$ cat config.mk
export PLATFORM = asap7
export DESIGN_NAME = mem_word_arbiter_flat
export DESIGN_NICKNAME = d
export VERILOG_FILES = /design/src/rtl/mem_word_arbiter_if.sv /design/src/rtl/mem_word_arbiter.sv /design/src/flat_wrapper.sv
export SDC_FILE = /design/constraint.sdc
export NUM_CORES = 1
export LEC_CHECK = 0
export BUFFER_PORTS_ARGS = -buffer_cell BUFx2_ASAP7_75t_R
export CAP_MARGIN = 25
export CORE_ASPECT_RATIO = 0.5
export CORE_MARGIN = 3
export CORE_UTILIZATION = 57
export CORNER = BC
export DETAILED_ROUTE_END_ITERATION = 7
export GPL_TIMING_DRIVEN = 0
export PLACE_DENSITY = 0.87
export SYNTH_ARGS = -nofsm -noshare
export SYNTH_HDL_FRONTEND = slang
export SYNTH_SLANG_ARGS = --single-unit
$ cat constraint.sdc
# times in ps, capacitances in fF
create_clock -name clock -period 515 [get_ports clock]
set_input_delay 103 -clock clock [delete_from_list [all_inputs] [get_ports clock]]
set_output_delay 103 -clock clock [all_outputs]
set_load 2 [all_outputs]
$ cat src/rtl/mem_word_arbiter_if.sv
// Bus bundle between the two requesters, the arbiter and the byte memory.
// The arbiter takes the slave view; the requesters and memory take the master view.
interface mem_word_arbiter_if;
    logic        if_req;
    logic [7:0]  if_addr;
    logic        if_ack;
    logic [31:0] if_rdata;
    logic        d_req;
    logic        d_we;
    logic [7:0]  d_addr;
    logic [7:0]  d_wdata;
    logic        d_ack;
    logic [7:0]  d_rdata;
    logic [7:0]  mem_A;
    logic [7:0]  mem_WD;
    logic        mem_WE;
    logic [7:0]  mem_RD;
    logic        busy;

    modport master (
        output if_req, if_addr, d_req, d_we, d_addr, d_wdata, mem_RD,
        input  if_ack, if_rdata, d_ack, d_rdata, mem_A, mem_WD, mem_WE, busy
    );

    modport slave (
        input  if_req, if_addr, d_req, d_we, d_addr, d_wdata, mem_RD,
        output if_ack, if_rdata, d_ack, d_rdata, mem_A, mem_WD, mem_WE, busy
    );
endinterface

$ cat src/rtl/mem_word_arbiter.sv
// Round-robin arbiter sharing one byte memory between a 4-beat word fetch port
// and a single-byte load/store port.
module mem_word_arbiter (
    input  logic            clock,
    input  logic            reset_n,
    mem_word_arbiter_if.slave bus
);
    typedef enum logic [2:0] {IDLE, FETCH, DRD, DWR, ACK} state_t;

    state_t      state_reg, state_next;
    logic [1:0]  cnt_reg;
    logic [7:0]  base_reg;
    logic [7:0]  addr_reg;
    logic [7:0]  wdata_reg;
    logic        grant_d_reg;
    logic        last_d_reg;
    logic [7:0]  d_rdata_reg;
    logic [7:0]  lane_reg [4];
    logic        any_req;
    logic        pick_d;

    assign any_req = bus.if_req | bus.d_req;
    // Data wins when alone, or on conflict when fetch was granted last.
    assign pick_d  = bus.d_req & (~bus.if_req | ~last_d_reg);

    always_ff @(posedge clock) begin
        if (!reset_n) state_reg <= IDLE;
        else          state_reg <= state_next;
    end

    always_comb begin
        state_next = IDLE;
        case (state_reg)
            IDLE: begin
                if (!any_req)    state_next = IDLE;
                else if (!pick_d) state_next = FETCH;
                else if (bus.d_we) state_next = DWR;
                else             state_next = DRD;
            end
            FETCH:   state_next = (cnt_reg == 2'd3) ? ACK : FETCH;
            DRD:     state_next = ACK;
            DWR:     state_next = ACK;
            ACK:     state_next = IDLE;
            default: state_next = IDLE;
        endcase
    end

    always_ff @(posedge clock) begin
        if (!reset_n) begin
            cnt_reg     <= 2'd0;
            base_reg    <= 8'd0;
            addr_reg    <= 8'd0;
            wdata_reg   <= 8'd0;
            grant_d_reg <= 1'b0;
            last_d_reg  <= 1'b0;
            d_rdata_reg <= 8'd0;
        end else begin
            if (state_reg == IDLE && any_req) begin
                grant_d_reg <= pick_d;
                last_d_reg  <= pick_d;
                base_reg    <= bus.if_addr;
                addr_reg    <= bus.d_addr;
                wdata_reg   <= bus.d_wdata;
                cnt_reg     <= 2'd0;
            end
            if (state_reg == FETCH) cnt_reg <= cnt_reg + 2'd1;
            if (state_reg == DRD)   d_rdata_reg <= bus.mem_RD;
        end
    end

    // One register per byte lane so unfetched lanes hold until their beat.
    generate
        for (genvar gi = 0; gi < 4; gi++) begin : g_lane
            always_ff @(posedge clock) begin
                if (!reset_n)
                    lane_reg[gi] <= 8'd0;
                else if (state_reg == FETCH && cnt_reg == 2'(gi))
                    lane_reg[gi] <= bus.mem_RD;
            end
            assign bus.if_rdata[8*gi +: 8] = lane_reg[gi];
        end
    endgenerate

    assign bus.d_rdata = d_rdata_reg;

    always_comb begin
        bus.mem_A  = 8'd0;
        bus.mem_WD = 8'd0;
        bus.mem_WE = 1'b0;
        bus.if_ack = 1'b0;
        bus.d_ack  = 1'b0;
        bus.busy   = (state_reg != IDLE);
        case (state_reg)
            FETCH: bus.mem_A = base_reg + {6'd0, cnt_reg};
            DRD:   bus.mem_A = addr_reg;
            DWR: begin
                bus.mem_A  = addr_reg;
                bus.mem_WD = wdata_reg;
                bus.mem_WE = 1'b1;
            end
            ACK: begin
                bus.if_ack = ~grant_d_reg;
                bus.d_ack  = grant_d_reg;
            end
            default: ;
        endcase
    end
endmodule

$ cat src/flat_wrapper.sv
// flat-port wrapper written by rule: the top's interface ports become plain ports
module mem_word_arbiter_flat 
  (clock, reset_n, bus_if_req, bus_if_addr, bus_d_req, bus_d_we, bus_d_addr, bus_d_wdata, bus_mem_RD, bus_if_ack, bus_if_rdata, bus_d_ack, bus_d_rdata, bus_mem_A, bus_mem_WD, bus_mem_WE, bus_busy);
  mem_word_arbiter_if bus_i ();
  input  logic clock;
  input  logic reset_n;
  input wire logic [$bits(bus_i.if_req)-1:0] bus_if_req;
  input wire logic [$bits(bus_i.if_addr)-1:0] bus_if_addr;
  input wire logic [$bits(bus_i.d_req)-1:0] bus_d_req;
  input wire logic [$bits(bus_i.d_we)-1:0] bus_d_we;
  input wire logic [$bits(bus_i.d_addr)-1:0] bus_d_addr;
  input wire logic [$bits(bus_i.d_wdata)-1:0] bus_d_wdata;
  input wire logic [$bits(bus_i.mem_RD)-1:0] bus_mem_RD;
  output wire logic [$bits(bus_i.if_ack)-1:0] bus_if_ack;
  output wire logic [$bits(bus_i.if_rdata)-1:0] bus_if_rdata;
  output wire logic [$bits(bus_i.d_ack)-1:0] bus_d_ack;
  output wire logic [$bits(bus_i.d_rdata)-1:0] bus_d_rdata;
  output wire logic [$bits(bus_i.mem_A)-1:0] bus_mem_A;
  output wire logic [$bits(bus_i.mem_WD)-1:0] bus_mem_WD;
  output wire logic [$bits(bus_i.mem_WE)-1:0] bus_mem_WE;
  output wire logic [$bits(bus_i.busy)-1:0] bus_busy;
  assign bus_i.if_req = bus_if_req;
  assign bus_i.if_addr = bus_if_addr;
  assign bus_i.d_req = bus_d_req;
  assign bus_i.d_we = bus_d_we;
  assign bus_i.d_addr = bus_d_addr;
  assign bus_i.d_wdata = bus_d_wdata;
  assign bus_i.mem_RD = bus_mem_RD;
  assign bus_if_ack = bus_i.if_ack;
  assign bus_if_rdata = bus_i.if_rdata;
  assign bus_d_ack = bus_i.d_ack;
  assign bus_d_rdata = bus_i.d_rdata;
  assign bus_mem_A = bus_i.mem_A;
  assign bus_mem_WD = bus_i.mem_WD;
  assign bus_mem_WE = bus_i.mem_WE;
  assign bus_busy = bus_i.busy;
  mem_word_arbiter u_core (.clock(clock), .reset_n(reset_n), .bus(bus_i));
endmodule
==> out/qor.csv, run 1 <==
stage,metric,value,unit
synth,Netlist Area Pre-Place,43.07,sq um
detailed_routing,Final ANT Viol Nets,0,
cells_and_area,max reg flops,32,
floorplanning,Die Area,222.2,sq um
clocking,Root Buffer,BUFx4,
global_routing,vias in the first global route,3216,
cells_and_area,share of layout cells above drive strength 1,42.03,%
synth,Yosys reg bits,70,
placement,gpl congestion,0.5267,
detailed_routing,Vias/cell,7.383,
setup_path,CP Capture Type,output pin,
synth,Mapped Cells,322,
pwr,leakage,33.80,nW
synth,largest area contributor in the netlist,DFFHQNx1,
synth,"Seq/Total Area, Yosys",47.39,%
sta,clk_skew,2.803,ps
cells_and_area,n_diodes,0,
setup_path,Setup CP Type,register to output pin,
clocking,"Clk pin slew, worst setup/hold paths",18,ps
cells_and_area,"most common cell after layout, fill and taps aside",BUFx2,
sta,fmax,2621,MHz
cells_and_area,FILL cells,350,
synth,"Warnings, synthesis",1,
setup_path,kind of start point of the critical path,register,
cells_and_area,Area Overhead vs Synth,23.70,%
global_routing,largest net degree at the start of global routing,14,
clocking,Worst-Skew Late Latency,47,ps
sta,setup ws final,133.4,ps
synth,Mapped Nets,360,
sta,normalized max-slew margin,78.21,%
sta,unrepaired setup endpoints after global routing,false,
detailed_routing,DRC violations left,0,
synth,ranking of synthesized cells by area,"DFFHQNx1 47%, OA211x2 8.9%, AO32x1 7.6%",
sta,Final Max Tran Viols,0,
floorplanning,die width,18.29,um
cells_and_area,area of the multi-input gates,18.17,sq um
status,result of the run,finished clean,
global_routing,GR Util M2,11.28,%
floorplanning,row cnt,21,
clocking,TritonCTS buffer count,9,
placement,port bufs,95,
synth,syn_area_per_cell,0.1338,sq um
detailed_routing,Iter 0 DRT Violations,61,
floorplanning,Ports,97,
synth,"Distinct cells, synth",28,
global_routing,M4 GRT Util,4.910,%
cells_and_area,"commonest non-fill, non-tap cells in the layout","107 x BUFx2, 70 x DFFHQNx1, 56 x INVx1",
setup_path,"Max FO, Critical Path",9,
sta,Slew @ Worst Pin,69.72,ps
worst_hold_path,worst hold path class,register to register,
cells_and_area,# nets final,466,
clocking,H-tree levels,3,
clocking,post_cts resized,0,
floorplanning,Starting Density,61.97,%
global_routing,M3 Usage GRT,11.47,%
cells_and_area,FF/Latch Area,20.41,sq um
run,max_cap viols,0,
clocking,CTS tree,built,
sta,Tmin final,381.6,ps
clocking,clk buf depth,2,
detailed_routing,Pre-Repair DR Iteration Count,4,
sta,Fin. Hold Viols,0,
placement,DPL Wire Length,931.6,um
detailed_routing,Vias,3507,
floorplanning,Core Region,69.50,sq um
global_routing,global-route total usage across every layer,6.111,%
clocking,TritonCTS Sinks,70,
detailed_routing,wire per inst,2.417,um
setup_path,"Arr. time, crit path",279,ps
global_routing,GRT busiest layer,M3,
clocking,Setup Buffers After CTS,0,
global_routing,total grt overflow,0,
clocking,cts hold-fix bufs,0,
sta,post-route setup TNS,0,ps
synth,top cell type's share of synthesized area,47.39,%
sta,period utilization,74.09,%
setup_path,Crit path required time,412,ps
placement,Inst Count DP,459,
cells_and_area,fin cells,475,
floorplanning,Die Ht,12.15,um
placement,DP Worst Slack,188.2,ps
detailed_routing,Routed WL,1.148,mm
pwr,Max rail drop VDD,3.372,mV
global_routing,first-pass GRT wire length,1.724,mm
sta,Final setup viols,0,
pwr,P per Cell Area,9686,nW/um^2
[through the flow]
step	area, sq um	hold WS, ps	utilization [%]	total power [mW]
2_1_floorplan	43.07	50.67	-	0.3400
3_3_place_gp	51.22	45.43	73.69	0.3658
3_5_place_dp	51.22	45.79	73.69	0.3680
4_1_cts	53.28	45.97	76.65	0.5173
5_1_grt	53.28	47.05	76.65	0.5287
6_report	53.28	45.98	76.65	0.5160
[Yosys cell counts, drive strengths merged]
cell type  count
DFFHQN        70
INV           57
OA211         33
NAND2         30
AO32          28
BUF           22
AO21          17
AND3          15
NOR2          11
AND4           6
AND2           4
OA21           4
OAI22          4
OAI21          3
OR3            3
OR4            3
OR2            2
OR5            2
XNOR2          2
XOR2           2
AO22           1
AOI211         1
AOI21          1
FA             1
[power breakdown]
| group | leakage, nW | total (mW) | switching (mW) | internal [mW] |
|---|---|---|---|---|
| clock | 1.50 | 0.156 | 0.0811 | 0.0747 |
| sequential | 11.4 | 0.246 | 0.0139 | 0.232 |
| combinational | 20.9 | 0.115 | 0.0578 | 0.0569 |
| total | 33.8 | 0.516 | 0.153 | 0.363 |
[critical path: stages (launching register included)]
cell and delay, ps:
DFFHQNx1 36, BUFx3 20, OR2x2 20, FAx1 35, INVx1 18, OR4x1 38
OR3x1 22, AO32x1 22, BUFx2 17
[area by class of cell]
type / count / area share (%)
buffer: 22 / 3.722
clock buffer: 11 / 2.600
clock inverter: 5 / 1.259
inverter: 57 / 4.707
multi-input combinational: 173 / 34.10
sequential: 70 / 38.31
tap: 42 / 2.299
timing repair buffer: 95 / 13.00
[worst paths after layout]
| kind | start | endpoint | slack [ps] | depth (start not counted) |
|---|---|---|---|---|
| worst max-delay path | u_core.cnt_reg[0]$_SDFFE_PN0P_ | bus_mem_A[6] | 133 | 8 |
| worst min-delay path | u_core.lane_reg[2][7]$_SDFFCE_PN0P_ | u_core.lane_reg[2][7]$_SDFFCE_PN0P_ | 46 | 2 |
| worst max register to register | u_core.cnt_reg[1]$_SDFFE_PN0P_ | u_core.cnt_reg[1]$_SDFFE_PN0P_ | 345 | 5 |
| worst min register to register | u_core.lane_reg[2][7]$_SDFFCE_PN0P_ | u_core.lane_reg[2][7]$_SDFFCE_PN0P_ | 46 | 2 |
[per-layer routing]
metal  up-vias  wire, um
M1        1329         -
M2        1810       356
M3         302       513
M4          64       200
M5           2        74
M6           0         3
M7           -         0
[logic make-up after synthesis]
kind of cell               share of synthesized area [%]
buffers and inverters                              10.43
AOI/OAI and AO/OA                                  24.07
DFF                                                47.39
xor gates and xnor gates                           1.490
and+or+nand+nor                                    16.15
adders and majority gates                         0.4739
(Power assumes the default switching activity.)
==> run 2, diff against run 1 <==
--- a/config.mk
+++ b/config.mk
@@ -5,15 +5,16 @@
 export SDC_FILE = /design/constraint.sdc
 export NUM_CORES = 1
 export LEC_CHECK = 0
+export ABC_AREA = 1
 export BUFFER_PORTS_ARGS = -buffer_cell BUFx2_ASAP7_75t_R
 export CAP_MARGIN = 25
 export CORE_ASPECT_RATIO = 0.5
 export CORE_MARGIN = 3
-export CORE_UTILIZATION = 57
+export CORE_UTILIZATION = 54
 export CORNER = BC
 export DETAILED_ROUTE_END_ITERATION = 7
 export GPL_TIMING_DRIVEN = 0
-export PLACE_DENSITY = 0.87
+export PLACE_DENSITY = 0.82
 export SYNTH_ARGS = -nofsm -noshare
 export SYNTH_HDL_FRONTEND = slang
 export SYNTH_SLANG_ARGS = --single-unit
==> constraint.sdc (replaced) <==
# times in ps, capacitances in fF
create_clock -name clock -period 390 [get_ports clock]
set_input_delay 78 -clock clock [delete_from_list [all_inputs] [get_ports clock]]
set_output_delay 78 -clock clock [all_outputs]
set_load 2 [all_outputs]
==> run 2 against run 1 <==
Global-route usage down 0.62 points. Combinational power up 34%. Critical path depth down 3. Clock skew up 0.067 ps. Setup slack worse by 66 ps. Core utilization down 5.2 points. Via count down 2.4%. Critical path type unchanged.
==> out/qor.csv, run 2 <==
stage,metric,value,unit
setup_path,Crit path required time,312,ps
global_routing,vias in the first global route,3235,
pwr,sequential power share,44.2,%
clocking,Setup Buffers After CTS,0,
cells_and_area,"commonest non-fill, non-tap cells in the layout","107 x BUFx2, 71 x INVx1, 70 x DFFHQNx1",
clocking,cts hold-fix bufs,0,
sta,Fin. Hold Viols,0,
detailed_routing,wire per inst,2.112,um
floorplanning,Starting Density,58.53,%
cells_and_area,# nets final,516,
synth,syn_area_per_cell,0.1303,sq um
clocking,Worst-Skew Late Latency,46,ps
synth,Main synth FF type,DFFHQNx1,
setup_path,"Max FO, Critical Path",5,
synth,Mapped Cells,372,
pwr,Max rail drop VDD,5.519,mV
detailed_routing,Iter 0 DRT Violations,41,
cells_and_area,"most common cell after layout, fill and taps aside",BUFx2,
sta,post-route setup TNS,0,ps
floorplanning,die width,19.40,um
synth,"Warnings, synthesis",1,
setup_path,kind of start point of the critical path,register,
setup_path,"Arr. time, crit path",245,ps
pwr,P_int,0.5357,mW
setup_path,CP Capture Type,output pin,
clocking,H-tree levels,3,
clocking,TritonCTS buffer count,9,
sta,fmax,3099,MHz
synth,top cell type's share of synthesized area,42.11,%
clocking,clk buf depth,2,
floorplanning,Die Area,246.4,sq um
cells_and_area,share of layout cells above drive strength 1,36.72,%
pwr,Clk pwr share,35.0,%
clocking,"Clk pin slew, worst setup/hold paths",17,ps
floorplanning,row cnt,23,
detailed_routing,Final ANT Viol Nets,0,
run,max_cap viols,0,
synth,Yosys reg bits,70,
sta,clk_skew,2.869,ps
cells_and_area,FILL cells,468,
placement,gpl congestion,0.5091,
sta,period utilization,82.74,%
status,result of the run,finished clean,
global_routing,total grt overflow,0,
placement,DPL Wire Length,925,um
cells_and_area,Area Overhead vs Synth,22.02,%
placement,port bufs,95,
sta,Final Max Tran Viols,0,
detailed_routing,Pre-Repair DR Iteration Count,4,
pwr,Comb power frac,20.8,%
worst_hold_path,worst hold path class,register to register,
global_routing,global-route total usage across every layer,5.489,%
cells_and_area,max reg flops,32,
global_routing,largest net degree at the start of global routing,12,
pwr,total power,0.7419,mW
cells_and_area,n_diodes,0,
synth,Mapped Nets,410,
clocking,CTS tree,built,
detailed_routing,Routed WL,1.115,mm
sta,unrepaired setup endpoints after global routing,false,
sta,Final setup viols,0,
floorplanning,Core Region,82.83,sq um
setup_path,Setup CP Type,register to output pin,
detailed_routing,DRC violations left,0,
clocking,Root Buffer,BUFx4,
synth,Synth top cells by count,"71 x INVx1, 70 x DFFHQNx1, 45 x NAND2x1, 31 x AOI21x1, 28 x OA21x2",
floorplanning,Ports,97,
sta,Slew @ Worst Pin,71.45,ps
synth,"Distinct cells, synth",29,
global_routing,first-pass GRT wire length,1.720,mm
sta,Tmin final,322.7,ps
synth,"Seq/Total Area, Yosys",42.11,%
synth,"FFs w/ async S/R, synth",0,%
clocking,TritonCTS Sinks,70,
pwr,switching part of the total power,27.78,%
pwr,net load switching power,0.2061,mW
clocking,post_cts resized,0,
synth,largest area contributor in the netlist,DFFHQNx1,
pwr,leakage,35.22,nW
synth,"count leader, synth",INVx1,
floorplanning,Die Ht,12.70,um
synth,ranking of synthesized cells by area,"DFFHQNx1 42%, NAND2x1 8.1%, AOI21x1 7.5%",
detailed_routing,Vias,3424,
detailed_routing,Vias/cell,6.485,
sta,normalized max-slew margin,77.67,%
pwr,P per Cell Area,12540,nW/um^2
synth,Netlist Area Pre-Place,48.48,sq um
-- run 2: cell count changes in the layout (fill, tap and decap cells not counted), sizes merged, moves of 10 or more --
cell	change
INV	+15
NAND2	+19
OA21	+24
OA211	-33
AO32	-24
AO21	-14
NAND3	+10
OAI21	+24
AOI21	+30
-- run 2: final timing paths --
kind,from,endpoint,slack (ps),depth (start not counted)
setup / recovery,u_core.cnt_reg[1]$_SDFFE_PN0P_,bus_mem_A[4],67,5
hold reg to reg,u_core.lane_reg[3][6]$_SDFFCE_PN0P_,u_core.lane_reg[3][6]$_SDFFCE_PN0P_,35,1
hold / removal,u_core.lane_reg[3][6]$_SDFFCE_PN0P_,u_core.lane_reg[3][6]$_SDFFCE_PN0P_,35,1
setup reg to reg,u_core.cnt_reg[1]$_SDFFE_PN0P_,u_core.lane_reg[3][5]$_SDFFCE_PN0P_,200,5
-- run 2: cell type report --
class                      instances  area, sq um  area share, %
clock buffer                      15        2.406          4.067
tap                               46        1.341          2.268
inverter                          76        3.441          5.817
buffer                            17        1.400          2.366
sequential                        70        20.41          34.51
timing repair buffer              95        6.926          11.71
multi-input combinational        209        23.23          39.27
-- run 2: logic make-up (layout without fill, tap and decap cells) --
logic type               Yosys count  in the layout  share of synthesized area (%)
adder cells (fa/ha/maj)            1              1                         0.4211
AND/OR/NAND/NOR                  105            105                          22.68
flip-flops                        70             70                          42.11
AO/OA/AOI/OAI                    102            102                          24.48
buffers and inverters             93            203                          9.985
XOR/XNOR                           1              1                         0.3308
-- run 2: per-stage QoR --
stage | cells | util, % | cell area [sq um] | hold WS, ps | worst slack, ps
6_report | 528 | 71.41 | 59.15 | 35.12 | 67.31
2_1_floorplan | 372 | - | 48.48 | 34.02 | 146.2
3_5_place_dp | 513 | 68.51 | 56.75 | 34.97 | 118.3
5_1_grt | 528 | 71.41 | 59.15 | 35.75 | 57.04
4_1_cts | 528 | 71.41 | 59.15 | 35.17 | 66.06
3_3_place_gp | 513 | 68.51 | 56.75 | 34.67 | 119.1
-- run 2: metal layers --
| layer | global-route usage, % | routed length [um] |
|---|---|---|
| M6 | 0 | 0 |
| M3 | 9.628 | 472 |
| M2 | 10.75 | 406 |
| M7 | 0 | 0 |
| M4 | 3.738 | 145 |
| M5 | 2.999 | 90 |
-- run 2: critical path, cell delays in order, from the launching register on --
cell and delay (ps):
DFFHQNx1 64, FAx1 43, NAND2x1 33, XNOR2x2 30
OAI22x1 8, BUFx2 18
-- run 2: power by group through the flow --
stage / logic [mW] / clock network (mW) / registers (mW)
after global routing: 0.163 / 0.269 / 0.329
after global placement: 0.155 / 0 / 0.337
after detailed placement: 0.156 / 0 / 0.338
after CTS: 0.156 / 0.262 / 0.328
after floorplan: 0.120 / 0 / 0.336
final: 0.154 / 0.260 / 0.328
